## src/rtl/mem_access_ctrl_if.sv

```systemverilog
// Data-memory port between the access controller and the memory.
// The controller drives the request side. The memory answers with a
// single-cycle ack and returns read data in that same cycle.
interface mem_access_ctrl_if #(
  parameter int unsigned ADDR_W = 64
);
  logic              mem_req;
  logic              mem_we;
  logic [ADDR_W-1:0] mem_addr;
  logic [63:0]       mem_wdata;
  logic              mem_ack;
  logic [63:0]       mem_rdata;

  modport master (
    output mem_req, mem_we, mem_addr, mem_wdata,
    input  mem_ack, mem_rdata
  );

  modport slave (
    input  mem_req, mem_we, mem_addr, mem_wdata,
    output mem_ack, mem_rdata
  );
endinterface

```

## src/rtl/mem_access_ctrl.sv

```systemverilog
// Data-memory access sequencer that sits between EX/MEM and MEM/WB.
// It takes one load or store from the EX/MEM register and drives it onto
// a variable-latency req/ack memory port. It holds the pipeline in stall
// while the access is outstanding. It returns load data together with
// the destination register. It reports misaligned doubleword accesses
// and accesses that the memory never acknowledges.
module mem_access_ctrl #(
  parameter int unsigned TIMEOUT = 16,  // 0 disables the timeout
  parameter int unsigned ADDR_W  = 64
) (
  input  logic              clk,
  input  logic              reset,
  input  logic              mem_read,
  input  logic              mem_write,
  input  logic [ADDR_W-1:0] addr,
  input  logic [63:0]       wdata,
  input  logic [4:0]        rd,
  mem_access_ctrl_if.master mem,
  output logic              stall,
  output logic              load_valid,
  output logic [63:0]       load_data,
  output logic [4:0]        load_rd,
  output logic              misalign_err,
  output logic              timeout_err,
  output logic              busy
);

  typedef enum logic [1:0] {IDLE, BUSY, DONE, ERR} state_t;

  localparam int unsigned CNT_W = (TIMEOUT > 1) ? $clog2(TIMEOUT) : 1;
  localparam logic [CNT_W-1:0] CNT_LAST = CNT_W'(TIMEOUT - 1);

  state_t           state;
  logic [CNT_W-1:0] wait_cnt;
  logic             access;

  // When both strobes are set, mem_write decides the direction further down.
  assign access = mem_read | mem_write;

  // stall is combinational. A new access freezes the pipeline in the same
  // cycle that it appears in IDLE.
  assign stall = ((state == IDLE) && access) || (state == BUSY);
  assign busy  = (state != IDLE);

  // This block holds the access FSM, the latched request fields and the
  // registered status pulses.
  // NOTE: every register here is assigned with <=, so each branch reads the
  // values from before the edge, whatever order the statements are in.
  always_ff @(posedge clk) begin
    if (reset) begin
      // NOTE: the datapath registers are also cleared on reset. A dropped
      // access then leaves no stale address, data or rd visible on the
      // outputs.
      state         <= IDLE;
      wait_cnt      <= '0;
      mem.mem_req   <= 1'b0;
      mem.mem_we    <= 1'b0;
      mem.mem_addr  <= '0;
      mem.mem_wdata <= '0;
      load_valid    <= 1'b0;
      load_data     <= '0;
      load_rd       <= '0;
      misalign_err  <= 1'b0;
      timeout_err   <= 1'b0;
    end else begin
      // The status outputs are single-cycle pulses unless a branch sets them.
      load_valid   <= 1'b0;
      misalign_err <= 1'b0;
      timeout_err  <= 1'b0;

      case (state)
        IDLE: begin
          if (access) begin
            if (addr[2:0] == 3'b000) begin
              state         <= BUSY;
              mem.mem_req   <= 1'b1;
              mem.mem_we    <= mem_write;
              mem.mem_addr  <= addr;
              mem.mem_wdata <= wdata;
              load_rd       <= rd;
              wait_cnt      <= '0;
            end else begin
              // A misaligned doubleword never reaches the memory.
              state        <= ERR;
              misalign_err <= 1'b1;
            end
          end
        end

        BUSY: begin
          if (mem.mem_ack) begin
            // If ack arrives on the last allowed cycle, the access still
            // completes normally.
            state       <= DONE;
            mem.mem_req <= 1'b0;
            if (!mem.mem_we) begin
              load_data  <= mem.mem_rdata;
              load_valid <= 1'b1;
            end
          end else if ((TIMEOUT != 0) && (wait_cnt == CNT_LAST)) begin
            state       <= ERR;
            mem.mem_req <= 1'b0;
            timeout_err <= 1'b1;
          end else begin
            wait_cnt <= wait_cnt + 1'b1;
          end
        end

        // EX/MEM still holds the access that was just served. Its inputs are
        // ignored while the pipeline advances.
        DONE:    state <= IDLE;
        ERR:     state <= IDLE;
        default: state <= IDLE;
      endcase
    end
  end

endmodule

```

## src/flat_wrapper.sv

```systemverilog
// flat-port wrapper written by rule: the top's interface ports become plain ports
module mem_access_ctrl_flat 
#(
  parameter int unsigned TIMEOUT = 16,                           
  parameter int unsigned ADDR_W  = 64
)
  (clk, reset, mem_read, mem_write, addr, wdata, rd, stall, load_valid, load_data, load_rd, misalign_err, timeout_err, busy, mem_mem_req, mem_mem_we, mem_mem_addr, mem_mem_wdata, mem_mem_ack, mem_mem_rdata);
  mem_access_ctrl_if #(.ADDR_W(ADDR_W)) mem_i ();
  input  logic clk;
  input  logic reset;
  input  logic mem_read;
  input  logic mem_write;
  input  logic [ADDR_W-1:0] addr;
  input  logic [63:0] wdata;
  input  logic [4:0] rd;
  output logic stall;
  output logic load_valid;
  output logic [63:0] load_data;
  output logic [4:0] load_rd;
  output logic misalign_err;
  output logic timeout_err;
  output logic busy;
  output wire logic [$bits(mem_i.mem_req)-1:0] mem_mem_req;
  output wire logic [$bits(mem_i.mem_we)-1:0] mem_mem_we;
  output wire logic [$bits(mem_i.mem_addr)-1:0] mem_mem_addr;
  output wire logic [$bits(mem_i.mem_wdata)-1:0] mem_mem_wdata;
  input wire logic [$bits(mem_i.mem_ack)-1:0] mem_mem_ack;
  input wire logic [$bits(mem_i.mem_rdata)-1:0] mem_mem_rdata;
  assign mem_mem_req = mem_i.mem_req;
  assign mem_mem_we = mem_i.mem_we;
  assign mem_mem_addr = mem_i.mem_addr;
  assign mem_mem_wdata = mem_i.mem_wdata;
  assign mem_i.mem_ack = mem_mem_ack;
  assign mem_i.mem_rdata = mem_mem_rdata;
  mem_access_ctrl #(.TIMEOUT(TIMEOUT), .ADDR_W(ADDR_W)) u_core (.clk(clk), .reset(reset), .mem_read(mem_read), .mem_write(mem_write), .addr(addr), .wdata(wdata), .rd(rd), .mem(mem_i), .stall(stall), .load_valid(load_valid), .load_data(load_data), .load_rd(load_rd), .misalign_err(misalign_err), .timeout_err(timeout_err), .busy(busy));
endmodule
```

## config.mk

```make
export PLATFORM = asap7
export DESIGN_NAME = mem_access_ctrl_flat
export DESIGN_NICKNAME = d
export VERILOG_FILES = /design/src/rtl/mem_access_ctrl_if.sv /design/src/rtl/mem_access_ctrl.sv /design/src/flat_wrapper.sv
export SDC_FILE = /design/constraint.sdc
export NUM_CORES = 1
export LEC_CHECK = 0
export ABC_CLOCK_PERIOD_IN_PS = 485
export BUFFER_PORTS_ARGS = -buffer_cell BUFx2_ASAP7_75t_R
export CAP_MARGIN = 20
export CORE_AREA = 1.5 1.5 18.8 14.7
export CORNER = BC
export CTS_BUF_LIST = BUFx8_ASAP7_75t_R
export CTS_CLUSTER_SIZE = 28
export DETAILED_ROUTE_END_ITERATION = 10
export DIE_AREA = 0 0 20.3 16.2
export MAX_ROUTING_LAYER = M5
export PLACE_DENSITY = 0.9
export RECOVER_POWER = 25
export SKIP_LAST_GASP = 1
export SYNTH_ARGS = -nofsm -noshare
export SYNTH_HDL_FRONTEND = slang
export SYNTH_SLANG_ARGS = --single-unit
```

## constraint.sdc

```tcl
# times in ps, capacitances in fF
create_clock -name clk -period 485 [get_ports clk]
set_input_delay 121.25 -clock clk [delete_from_list [all_inputs] [get_ports clk]]
set_output_delay 121.25 -clock clk [all_outputs]
set_load 1 [all_outputs]
```

==> impl_metrics.csv, run 1 <==
group,metric,value,unit
global_routing,grt_max_degree,134,
global_routing,grt_pass1_wl,4910,microns
route,wl_m3,1320,microns
logic_synthesis,yosysTopAreaCell,"DFFHQNx1",
power_and_ir_drop,internal_power,1.11,mW
sta,worst_slack,108,ps
finish,fill_cells,1049,
finish,insertedDiodeCount,0,
sta,rsz0062_at_grt,"no",
placed_design,place.gp.congestion,0.648,
logic_synthesis,synthArstFlopShare,0,
route,firstDrtPassIters,4,
sta,final_hold_viol_count,0,
placed_design,portBuffers,405,
floorplanning,die_width,20.3,microns
logic_synthesis,ys.warnings.count,1,
global_routing,grt_overflow,0,
sta,skew,3.22,ps
route,ant_nets,0,
clock_tree,cts_htree_levels,1,
logic_synthesis,synth.cell_area,122,sq um
clock_tree,path_clk_slew,12,ps
setup_path,crit_chain,"BUFx2 > NOR3x1 > BUFx2 > AO21x1 > OA211x2",
power_and_ir_drop,seq_power_share,0.491,
power_and_ir_drop,switching_share,0.245,
setup_path,max_stage_delay,91,ps
hold_path,holdCritPathClass,"flip-flop to flip-flop",
route,remaining_drc_errors,0,
floorplanning,io_pins,406,
finish,nets,1495,
floorplanning,core_area,224,sq um
sta,max-slew-margin-rel,-0.480,
clock_tree,cts_setup_buffers,0,
hold_path,whs_endpoint,"u_core.mem.mem_req",
floorplanning,start_util,0.545,
floorplanning,rows,48,
power_and_ir_drop,p_leak,100,nW
run_status,status,"finished with violations",
finish,synthToLayoutAreaGrowth,25.5,%
clock_tree,numCtsBuffers,23,
logic_synthesis,synthTopCellsByArea,"DFFHQNx1 (50%), OA211x2 (19%), AO21x1 (9.5%), INVx1 (7.6%), NAND2x1 (4.7%)",
route,drt-m2-wl,1070,microns
power_and_ir_drop,p_comb_frac,0.172,
floorplanning,die-area,329,sq um
clock_tree,cts_resized,0,
clock_tree,clk_path_buf_depth,3,
clock_tree,ctsHoldBuffers,0,
placed_design,place_ws,153,ps
placed_design,place_hpwl,2480,microns
setup_path,path_common_cell,"BUFx2",
clock_tree,cts_tree,"done",
logic_synthesis,ys_ff_latch,208,
global_routing,grt_pass1_vias,9306,
power_and_ir_drop,p_switching,0.362,mW
power_and_ir_drop,clkPwrFrac,0.337,
global_routing,track_usage,0.150,
power_and_ir_drop,p_per_area,9630,nW/um^2
setup_path,rr_worst_depth,4,
setup_path,r2r_setup_slack,204,ps
clock_tree,clkSinkCount,208,
clock_tree,clkLatencyLatePin,60,ps
setup_path,cp-end-kind,"flip-flop",
logic_synthesis,syn_inst,934,
logic_synthesis,ys_types,27,
setup_path,critical-path-top-delay-family,"buffers and inverters",
route,drt-total-wl,3300,microns
sta,max_freq,2.65,GHz
setup_path,crit_buf_inv,2,
sta,worst_slew_pin_slew,474,ps
sta,fin_crit_sh,0.778,
job,drv_cap,1,
route,num_vias,9867,
sta,maxSlewViolCount,134,
logic_synthesis,synth_flop_cell,"DFFHQNx1",
floorplanning,die_h,16.2,microns
hold_path,hp-start,"u_core.mem.mem_req",
setup_path,path_max_fanout,133,
logic_synthesis,avgSynthCellArea,0.131,sq um
setup_path,timing.rr.start,"u_core.state[0]",
logic_synthesis,synthesis.nets,1136,
setup_path,cp.arrival,433,ps
setup_path,worst-setup-path-type,"input port to flip-flop",
logic_synthesis,yosysTopAreaCellShare,0.497,
setup_path,required,540,ps
power_and_ir_drop,vdd_drop_max,2.49,mV
sta,fin_tns_setup,0,ps
sta,fin_crit,377,ps
setup_path,startpoint_type,"input port",
route,drt_iter0_drc,381,
logic_synthesis,ys_seq_area_frac,0.497,
setup_path,cpMaxStageDelayCell,"BUFx2",
run_status,violations,"capacitance limit, slew limit",
route,topRoutingLayerUsed,"M5",
clock_tree,cts_root_buf,"BUFx8",
route,wire_per_inst,2.35,microns
finish,final_layout_size_suffix_gt1_frac,0.499,
route,viasPerCell,7.03,
setup_path,worstReg2RegEnd,"u_core.mem.mem_addr[24]",
hold_path,worstHoldPathCells,1,
route,m4WireLength,594,microns
sta,setup_viol,0,
power groups by stage:
stage / registers (mW) / clock network [mW] / logic (mW)
2_1_floorplan: 0.740 / 0 / 0.182
3_3_place_gp: 0.744 / 0 / 0.248
3_5_place_dp: 0.744 / 0 / 0.251
4_1_cts: 0.725 / 0.501 / 0.252
5_1_grt: 0.725 / 0.523 / 0.264
6_report: 0.724 / 0.498 / 0.253
layout by cell type, fill, tap and decap left out, drive strengths merged, types with 4 or more instances in the layout:
| master | netlist | final |
|---|---|---|
| AO21 | 133 | 133 |
| AND3 | 5 | 5 |
| NAND2 | 67 | 67 |
| NOR2 | 5 | 5 |
| INV | 212 | 222 |
| OA211 | 196 | 196 |
| BUF | 82 | 445 |
| DFFHQN | 208 | 208 |
| OA21 | 4 | 4 |
| OR3 | 4 | 4 |
registers in the layout, summed over array words and instances, names as in the netlist:
signal,count
u_core.mem.mem_req,1
u_core.load_valid,1
u_core.mem.mem_addr,64
u_core.mem.mem_we,1
u_core.wait_cnt,4
u_core.timeout_err,1
u_core.state,2
u_core.mem.mem_wdata,64
u_core.misalign_err,1
u_core.load_data,64
u_core.load_rd,5
Yosys cell counts (4+ instances only):
library cell and n:
INVx1 211, DFFHQNx1 208, OA211x2 196, AO21x1 133, NAND2x1 66, BUFx2 53
BUFx3 13, BUFx12f 6, AND3x1 5, BUFx4f 5, BUFx6f 5, NOR2x1 5
OA21x2 4, OR3x1 4
logic make-up after synthesis:
kind of cell,count (synthesis),share of synthesized area
AOI/OAI and AO/OA,339,0.293
DFF,208,0.497
buffers and inverters,294,0.141
and+or+nand+nor,93,0.0691
final cells by class:
type	instances	area (sq um)	area share
Clock buffer	29	5.07	0.0331
Clock inverter	10	0.467	0.00305
Inverter	212	9.27	0.0605
Multi-Input combinational cell	432	44.2	0.289
Sequential cell	208	60.7	0.396
Tap cell	96	2.80	0.0183
Timing Repair Buffer	416	30.7	0.200
per-layer routing:
metal / GRT usage / vias up
M4: 0.0753 / 255
M6: - / 0
M5: 0.0628 / 0
M7: - / -
M1: - / 3806
M3: 0.196 / 855
M2: 0.242 / 4951
worst reg2reg max path, stage by stage, from the launching register on:
cell      delay [ps]
DFFHQNx1          61
AND3x2            29
BUFx2             58
AO21x1           101
OA211x2           27
worst max path at each step:
stage	start	endpoint	cells after the start
6_report	addr[2]	u_core.mem.mem_addr[24]	5
5_1_grt	addr[2]	u_core.wait_cnt[2]	6
2_1_floorplan	mem_write	stall	5
3_3_place_gp	mem_write	stall	5
4_1_cts	mem_write	stall	5
3_5_place_dp	mem_mem_ack	u_core.load_data[10]	6
metrics by stage:
| stage | hold slack (ps) | power (mW) | utilization | cell area, sq um | instances |
|---|---|---|---|---|---|
| global route | 41.7 | 1.51 | 0.684 | 153 | 1403 |
| CTS | 40.0 | 1.48 | 0.685 | 153 | 1403 |
| floorplan | 37.8 | 0.922 | - | 122 | 934 |
| detailed placement | 39.6 | 0.995 | 0.660 | 148 | 1364 |
| global placement | 39.7 | 0.992 | 0.660 | 148 | 1364 |
| finish | 39.7 | 1.48 | 0.684 | 153 | 1403 |
No activity file was read; power rests on OpenSTA's default activity.
==> run 2: changes to the inputs <==
--- a/config.mk
+++ b/config.mk
@@ -5,17 +5,18 @@
 export SDC_FILE = /design/constraint.sdc
 export NUM_CORES = 1
 export LEC_CHECK = 0
-export ABC_CLOCK_PERIOD_IN_PS = 485
+export ABC_AREA = 1
+export ABC_CLOCK_PERIOD_IN_PS = 350
 export BUFFER_PORTS_ARGS = -buffer_cell BUFx2_ASAP7_75t_R
 export CAP_MARGIN = 20
-export CORE_AREA = 1.5 1.5 18.8 14.7
+export CORE_AREA = 1.5 1.5 20 15.6
 export CORNER = BC
 export CTS_BUF_LIST = BUFx8_ASAP7_75t_R
 export CTS_CLUSTER_SIZE = 28
 export DETAILED_ROUTE_END_ITERATION = 10
-export DIE_AREA = 0 0 20.3 16.2
+export DIE_AREA = 0 0 21.5 17.1
 export MAX_ROUTING_LAYER = M5
-export PLACE_DENSITY = 0.9
+export PLACE_DENSITY = 0.83
 export RECOVER_POWER = 25
 export SKIP_LAST_GASP = 1
 export SYNTH_ARGS = -nofsm -noshare
==> constraint.sdc (replaced) <==
# times in ps, capacitances in fF
create_clock -name clk -period 350 [get_ports clk]
set_input_delay 87.5 -clock clk [delete_from_list [all_inputs] [get_ports clk]]
set_output_delay 87.5 -clock clk [all_outputs]
set_load 1 [all_outputs]
==> run 2 against run 1 <==
Hold slack worse by 3.5 ps. Sequential share of layout area down 2.4 points. The run ends with capacitance limit unresolved. Clock power up 51%. Utilization down 4.3 points. Critical path depth unchanged. Setup slack worse by 62 ps. Non-clock buffer count up 14. Clock skew up 0.37 ps. Cell area up 6.5%.
==> impl_metrics.csv, run 2 <==
group,metric,value,unit
run_status,status,"finished with violations",
run_status,violations,"capacitance limit",
logic_synthesis,yosysMostFrequentCell,"INVx1",
hold_path,whs_endpoint,"u_core.mem.mem_wdata[45]",
job,drv_cap,1,
route,drt_iter0_drc,199,
clock_tree,clkSinkCount,208,
finish,synthToLayoutAreaGrowth,26.7,%
clock_tree,cts_root_buf,"BUFx8",
global_routing,grt_max_degree,59,
sta,worst_slack,46.0,ps
logic_synthesis,yosysTopAreaCell,"DFFHQNx1",
floorplanning,die-area,368,sq um
route,viasPerCell,6.47,
clock_tree,clk_path_buf_depth,3,
clock_tree,cts_htree_levels,1,
sta,maxSlewViolCount,0,
route,remaining_drc_errors,0,
finish,layout_common_cells,"BUFx2 (411), INVx1 (221), DFFHQNx1 (208)",
power_and_ir_drop,vdd_drop_max,3.25,mV
power_and_ir_drop,clkPwrFrac,0.350,
finish,nets,1529,
sta,fin_tns_setup,0,ps
finish,top_regs,"u_core.load_data (64), u_core.mem.mem_addr (64), u_core.mem.mem_wdata (64)",
sta,final_hold_viol_count,0,
global_routing,track_usage,0.131,
setup_path,path_max_fanout,36,
logic_synthesis,yosysTopAreaCellShare,0.471,
hold_path,hp-start,"u_core.mem.mem_wdata[45]",
setup_path,timing.rr.start,"u_core.state[0]",
route,wl_m3,1250,microns
power_and_ir_drop,seq_power_share,0.480,
power_and_ir_drop,p_leak,88.4,nW
sta,max_freq,3.29,GHz
floorplanning,start_util,0.506,
sta,fin_crit,304,ps
global_routing,grt_pass1_vias,9137,
logic_synthesis,synth.cell_area,129,sq um
floorplanning,rows,51,
power_and_ir_drop,internal_power,1.58,mW
logic_synthesis,synthTopCellsByArea,"DFFHQNx1 (47%), AOI21x1 (18%), OAI21x1 (18%), INVx1 (7.2%), BUFx6f (2.2%)",
sta,max-slew-margin-rel,0.0508,
placed_design,place_hpwl,2600,microns
logic_synthesis,ys_types,21,
floorplanning,io_pins,406,
logic_synthesis,synth_flop_cell,"DFFHQNx1",
hold_path,worstHoldPathCells,1,
power_and_ir_drop,p_switching,0.567,mW
placed_design,place.gp.congestion,0.632,
sta,skew,3.59,ps
logic_synthesis,avgSynthCellArea,0.137,sq um
placed_design,place_area,157,sq um
finish,final_common_cell,"BUFx2",
hold_path,holdCritPathClass,"flip-flop to flip-flop",
clock_tree,path_clk_slew,12,ps
route,m4WireLength,519,microns
setup_path,worstReg2RegEnd,"u_core.load_data[62]",
power_and_ir_drop,p_comb_frac,0.170,
finish,utilization,0.641,
power_and_ir_drop,switching_share,0.264,
route,drt-total-wl,3130,microns
sta,whs,36.2,ps
floorplanning,die_h,17.1,microns
placed_design,place_ws,91.8,ps
power_and_ir_drop,p_per_area,13200,nW/um^2
logic_synthesis,synthArstFlopShare,0,
route,num_vias,9355,
clock_tree,cts_setup_buffers,0,
logic_synthesis,syn_inst,937,
global_routing,grt_pass1_wl,4810,microns
route,drt-m2-wl,1110,microns
sta,setup_viol,0,
finish,final_layout_size_suffix_gt1_frac,0.352,
placed_design,portBuffers,405,
route,firstDrtPassIters,3,
logic_synthesis,synthesis.nets,1139,
route,ant_nets,0,
finish,design_area,163,sq um
logic_synthesis,ys.warnings.count,1,
logic_synthesis,synth_common_cells,"INVx1 (213), DFFHQNx1 (208), AOI21x1 (202), OAI21x1 (195), BUFx3 (24)",
setup_path,required,396,ps
global_routing,grt_overflow,0,
logic_synthesis,ys_seq_area_frac,0.471,
finish,insertedDiodeCount,0,
sta,worst_slew_pin_slew,304,ps
clock_tree,numCtsBuffers,24,
clock_tree,cts_tree,"done",
sta,rsz0062_at_grt,"no",
setup_path,startpoint_type,"input port",
setup_path,worst-setup-path-type,"input port to flip-flop",
floorplanning,die_width,21.5,microns
setup_path,cp.arrival,350,ps
clock_tree,ctsHoldBuffers,0,
route,wire_per_inst,2.17,microns
logic_synthesis,ys_ff_latch,208,
finish,fill_cells,1273,
clock_tree,cts_resized,0,
setup_path,r2r_setup_slack,106,ps
sta,fin_crit_sh,0.869,
setup_path,cp-end-kind,"flip-flop",
clock_tree,clkLatencyLatePin,60,ps
floorplanning,core_area,254,sq um
setup_path,rr_worst_depth,7,
## run 2: through the flow
step,power (mW),std cells
CTS,2.16,1445
floorplan,1.29,937
finish,2.15,1445
detailed placement,1.43,1403
global placement,1.42,1403
global route,2.21,1445
## run 2: final cells by class
type	count	area (sq um)	area share
Timing Repair Buffer	430	32.3	0.198
Sequential cell	208	60.7	0.372
Tap cell	102	2.97	0.0182
Multi-Input combinational cell	449	51.5	0.316
Clock buffer	33	5.77	0.0354
Clock inverter	9	0.481	0.00295
Inverter	214	9.36	0.0574
## run 2: power groups by stage
| stage | Clock, mW | Sequential (mW) | Combinational, mW |
|---|---|---|---|
| floorplan | 0 | 1.06 | 0.232 |
| global placement | 0 | 1.06 | 0.360 |
| detailed placement | 0 | 1.06 | 0.364 |
| CTS | 0.758 | 1.03 | 0.365 |
| global route | 0.786 | 1.04 | 0.385 |
| finish | 0.752 | 1.03 | 0.366 |
## run 2: metal layers
metal / global-route usage / vias up / part of all wire
M5: 0.0467 / 0 / 0.082
M1: - / 3744 / -
M3: 0.172 / 684 / 0.40
M2: 0.216 / 4684 / 0.35
M7: - / - / 0
M4: 0.0657 / 243 / 0.17
M6: - / 0 / 0
## run 2: worst max path at each step
stage	slack [ps]	start	endpoint
2_1_floorplan	128	reset	u_core.load_rd[1]
3_3_place_gp	90	mem_write	u_core.mem.mem_we
3_5_place_dp	92	mem_write	u_core.mem.mem_addr[41]
4_1_cts	71	u_core.state[1]	stall
5_1_grt	39	reset	u_core.load_data[27]
6_report	46	reset	u_core.load_data[41]
## run 2: cell families after synthesis
group,share of synthesized area
simple gates,0.0352
buf+inv,0.128
flops,0.471
compound gates,0.366
## run 2: worst max-delay path: stages
cell and delay (ps):
BUFx2 20, INVx1 126, BUFx2 69, OAI21x1 19, AOI21x1 12
==> run 3: changes to the inputs <==
==> constraint.sdc (replaced) <==
# times in ps, capacitances in fF
create_clock -name clk -period 350 [get_ports clk]
set_input_delay 52.5 -clock clk [delete_from_list [all_inputs] [get_ports clk]]
set_output_delay 52.5 -clock clk [all_outputs]
set_load 1 [all_outputs]
==> run 3 against run 2 <==
The flow now finishes without violations. Setup slack improved by 47 ps. Highest routed layer unchanged. Combinational power barely moved. Final cell count barely moved. Sequential cell count did not move. Register-to-register slack got worse by 11 ps. Cell area did not move.
==> impl_metrics.csv, run 3 (synthesized netlist as in run 2, its figures left out) <==
group,metric,value,unit
run_status,status,"finished clean",
power_and_ir_drop,p_switching,0.565,mW
route,drt_iter0_drc,203,
power_and_ir_drop,clkPwrFrac,0.342,
route,firstDrtPassIters,3,
power_and_ir_drop,p_total,2.13,mW
finish,top_regs,"u_core.load_data (64), u_core.mem.mem_addr (64), u_core.mem.mem_wdata (64)",
sta,rsz0062_at_grt,"no",
finish,synthToLayoutAreaGrowth,26.7,%
sta,skew,3.83,ps
sta,max-slew-margin-rel,0.0629,
global_routing,grt_pass1_vias,8973,
floorplanning,die_h,17.1,microns
route,wire_per_inst,2.16,microns
clock_tree,cts_htree_levels,1,
route,num_vias,9372,
setup_path,path_max_fanout,31,
power_and_ir_drop,p_comb_frac,0.173,
sta,max_freq,3.89,GHz
setup_path,timing.rr.start,"u_core.state[0]",
route,drt-total-wl,3120,microns
clock_tree,cts_resized,0,
power_and_ir_drop,vdd_drop_max,3.55,mV
floorplanning,die_width,21.5,microns
placed_design,post-place-cells,1402,
clock_tree,ctsHoldBuffers,0,
global_routing,grt_max_degree,59,
hold_path,holdCritPathClass,"input port to flip-flop",
placed_design,portBuffers,405,
route,viasPerCell,6.49,
clock_tree,clkLatencyLatePin,61,ps
finish,nets,1528,
setup_path,cp.arrival,305,ps
finish,layout_common_cells,"BUFx2 (406), INVx1 (222), DFFHQNx1 (208)",
placed_design,place_hpwl,2580,microns
finish,final_common_cell,"BUFx2",
global_routing,grt_overflow,0,
sta,worst_slack,93.0,ps
power_and_ir_drop,p_leak,88.6,nW
clock_tree,path_clk_slew,14,ps
route,remaining_drc_errors,0,
placed_design,place_ws,109,ps
setup_path,worst-setup-path-type,"input port to flip-flop",
global_routing,track_usage,0.131,
floorplanning,rows,51,
finish,utilization,0.641,
finish,fin_cells,1444,
power_and_ir_drop,p_per_area,13100,nW/um^2
clock_tree,clk_path_buf_depth,3,
finish,final_layout_size_suffix_gt1_frac,0.352,
placed_design,place_area,157,sq um
job,drv_cap,0,
global_routing,grt_pass1_wl,4830,microns
clock_tree,numCtsBuffers,24,
clock_tree,clkSinkCount,208,
finish,insertedDiodeCount,0,
clock_tree,cts_setup_buffers,0,
sta,maxSlewViolCount,0,
setup_path,required,398,ps
sta,worst_slew_pin_slew,300,ps
sta,final_hold_viol_count,0,
power_and_ir_drop,seq_power_share,0.486,
sta,whs,3.66,ps
floorplanning,io_pins,406,
setup_path,startpoint_type,"input port",
floorplanning,start_util,0.506,
clock_tree,cts_tree,"done",
sta,fin_crit,257,ps
hold_path,hp-start,"mem_mem_rdata[42]",
sta,fin_crit_sh,0.734,
floorplanning,die-area,368,sq um
route,ant_nets,0,
floorplanning,core_area,254,sq um
sta,fin_tns_setup,0,ps
power_and_ir_drop,switching_share,0.266,
placed_design,place.gp.congestion,0.638,
setup_path,setup.worst_path.start,"reset",
setup_path,cp-end-kind,"flip-flop",
finish,design_area,163,sq um
clock_tree,cts_root_buf,"BUFx8",
sta,setup_viol,0,
power_and_ir_drop,internal_power,1.56,mW
## run 3: changes by cell type in the layout (fill, tap and decap cells not counted), sizes merged
cell and change:
BUF -3, CKINVDC +1, INV +1
## run 3: power groups by stage
stage	registers [mW]	logic (mW)	clock network, mW
5_1_grt	1.04	0.387	0.764
6_report	1.03	0.368	0.727
3_5_place_dp	1.06	0.364	0
2_1_floorplan	1.06	0.232	0
4_1_cts	1.03	0.365	0.735
3_3_place_gp	1.06	0.361	0
## run 3: worst paths after layout
| kind | end | slack, ps | depth (start not counted) |
|---|---|---|---|
| setup / recovery | u_core.mem.mem_addr[62] | 93 | 5 |
| hold / removal | u_core.load_data[42] | 4 | 3 |
| setup reg to reg | u_core.load_data[51] | 95 | 7 |
| hold reg to reg | u_core.mem.mem_wdata[36] | 36 | 1 |
## run 3: layout make-up
type / count / area (sq um)
well taps: 102 / 2.97
clock inverters: 11 / 0.787
clock buffers: 31 / 5.42
repair buffers: 429 / 32.3
flip-flops and latches: 208 / 60.7
inverters: 214 / 9.36
multi-input cells: 449 / 51.6
fillers: 1289 / 91.3
## run 3: layer usage
layer,wire (microns),track usage,part of all wire,vias up
M1,-,-,-,3742
M2,1050,0.213,0.34,4696
M3,1240,0.167,0.40,690
M4,547,0.0727,0.18,244
M5,282,0.0508,0.090,0
M6,0,-,0,0
M7,0,-,0,-
## run 3: critical path: stages
cell and delay, ps:
BUFx2 20, INVx1 117, BUFx3 55, OAI21x1 16, AOI21x1 12
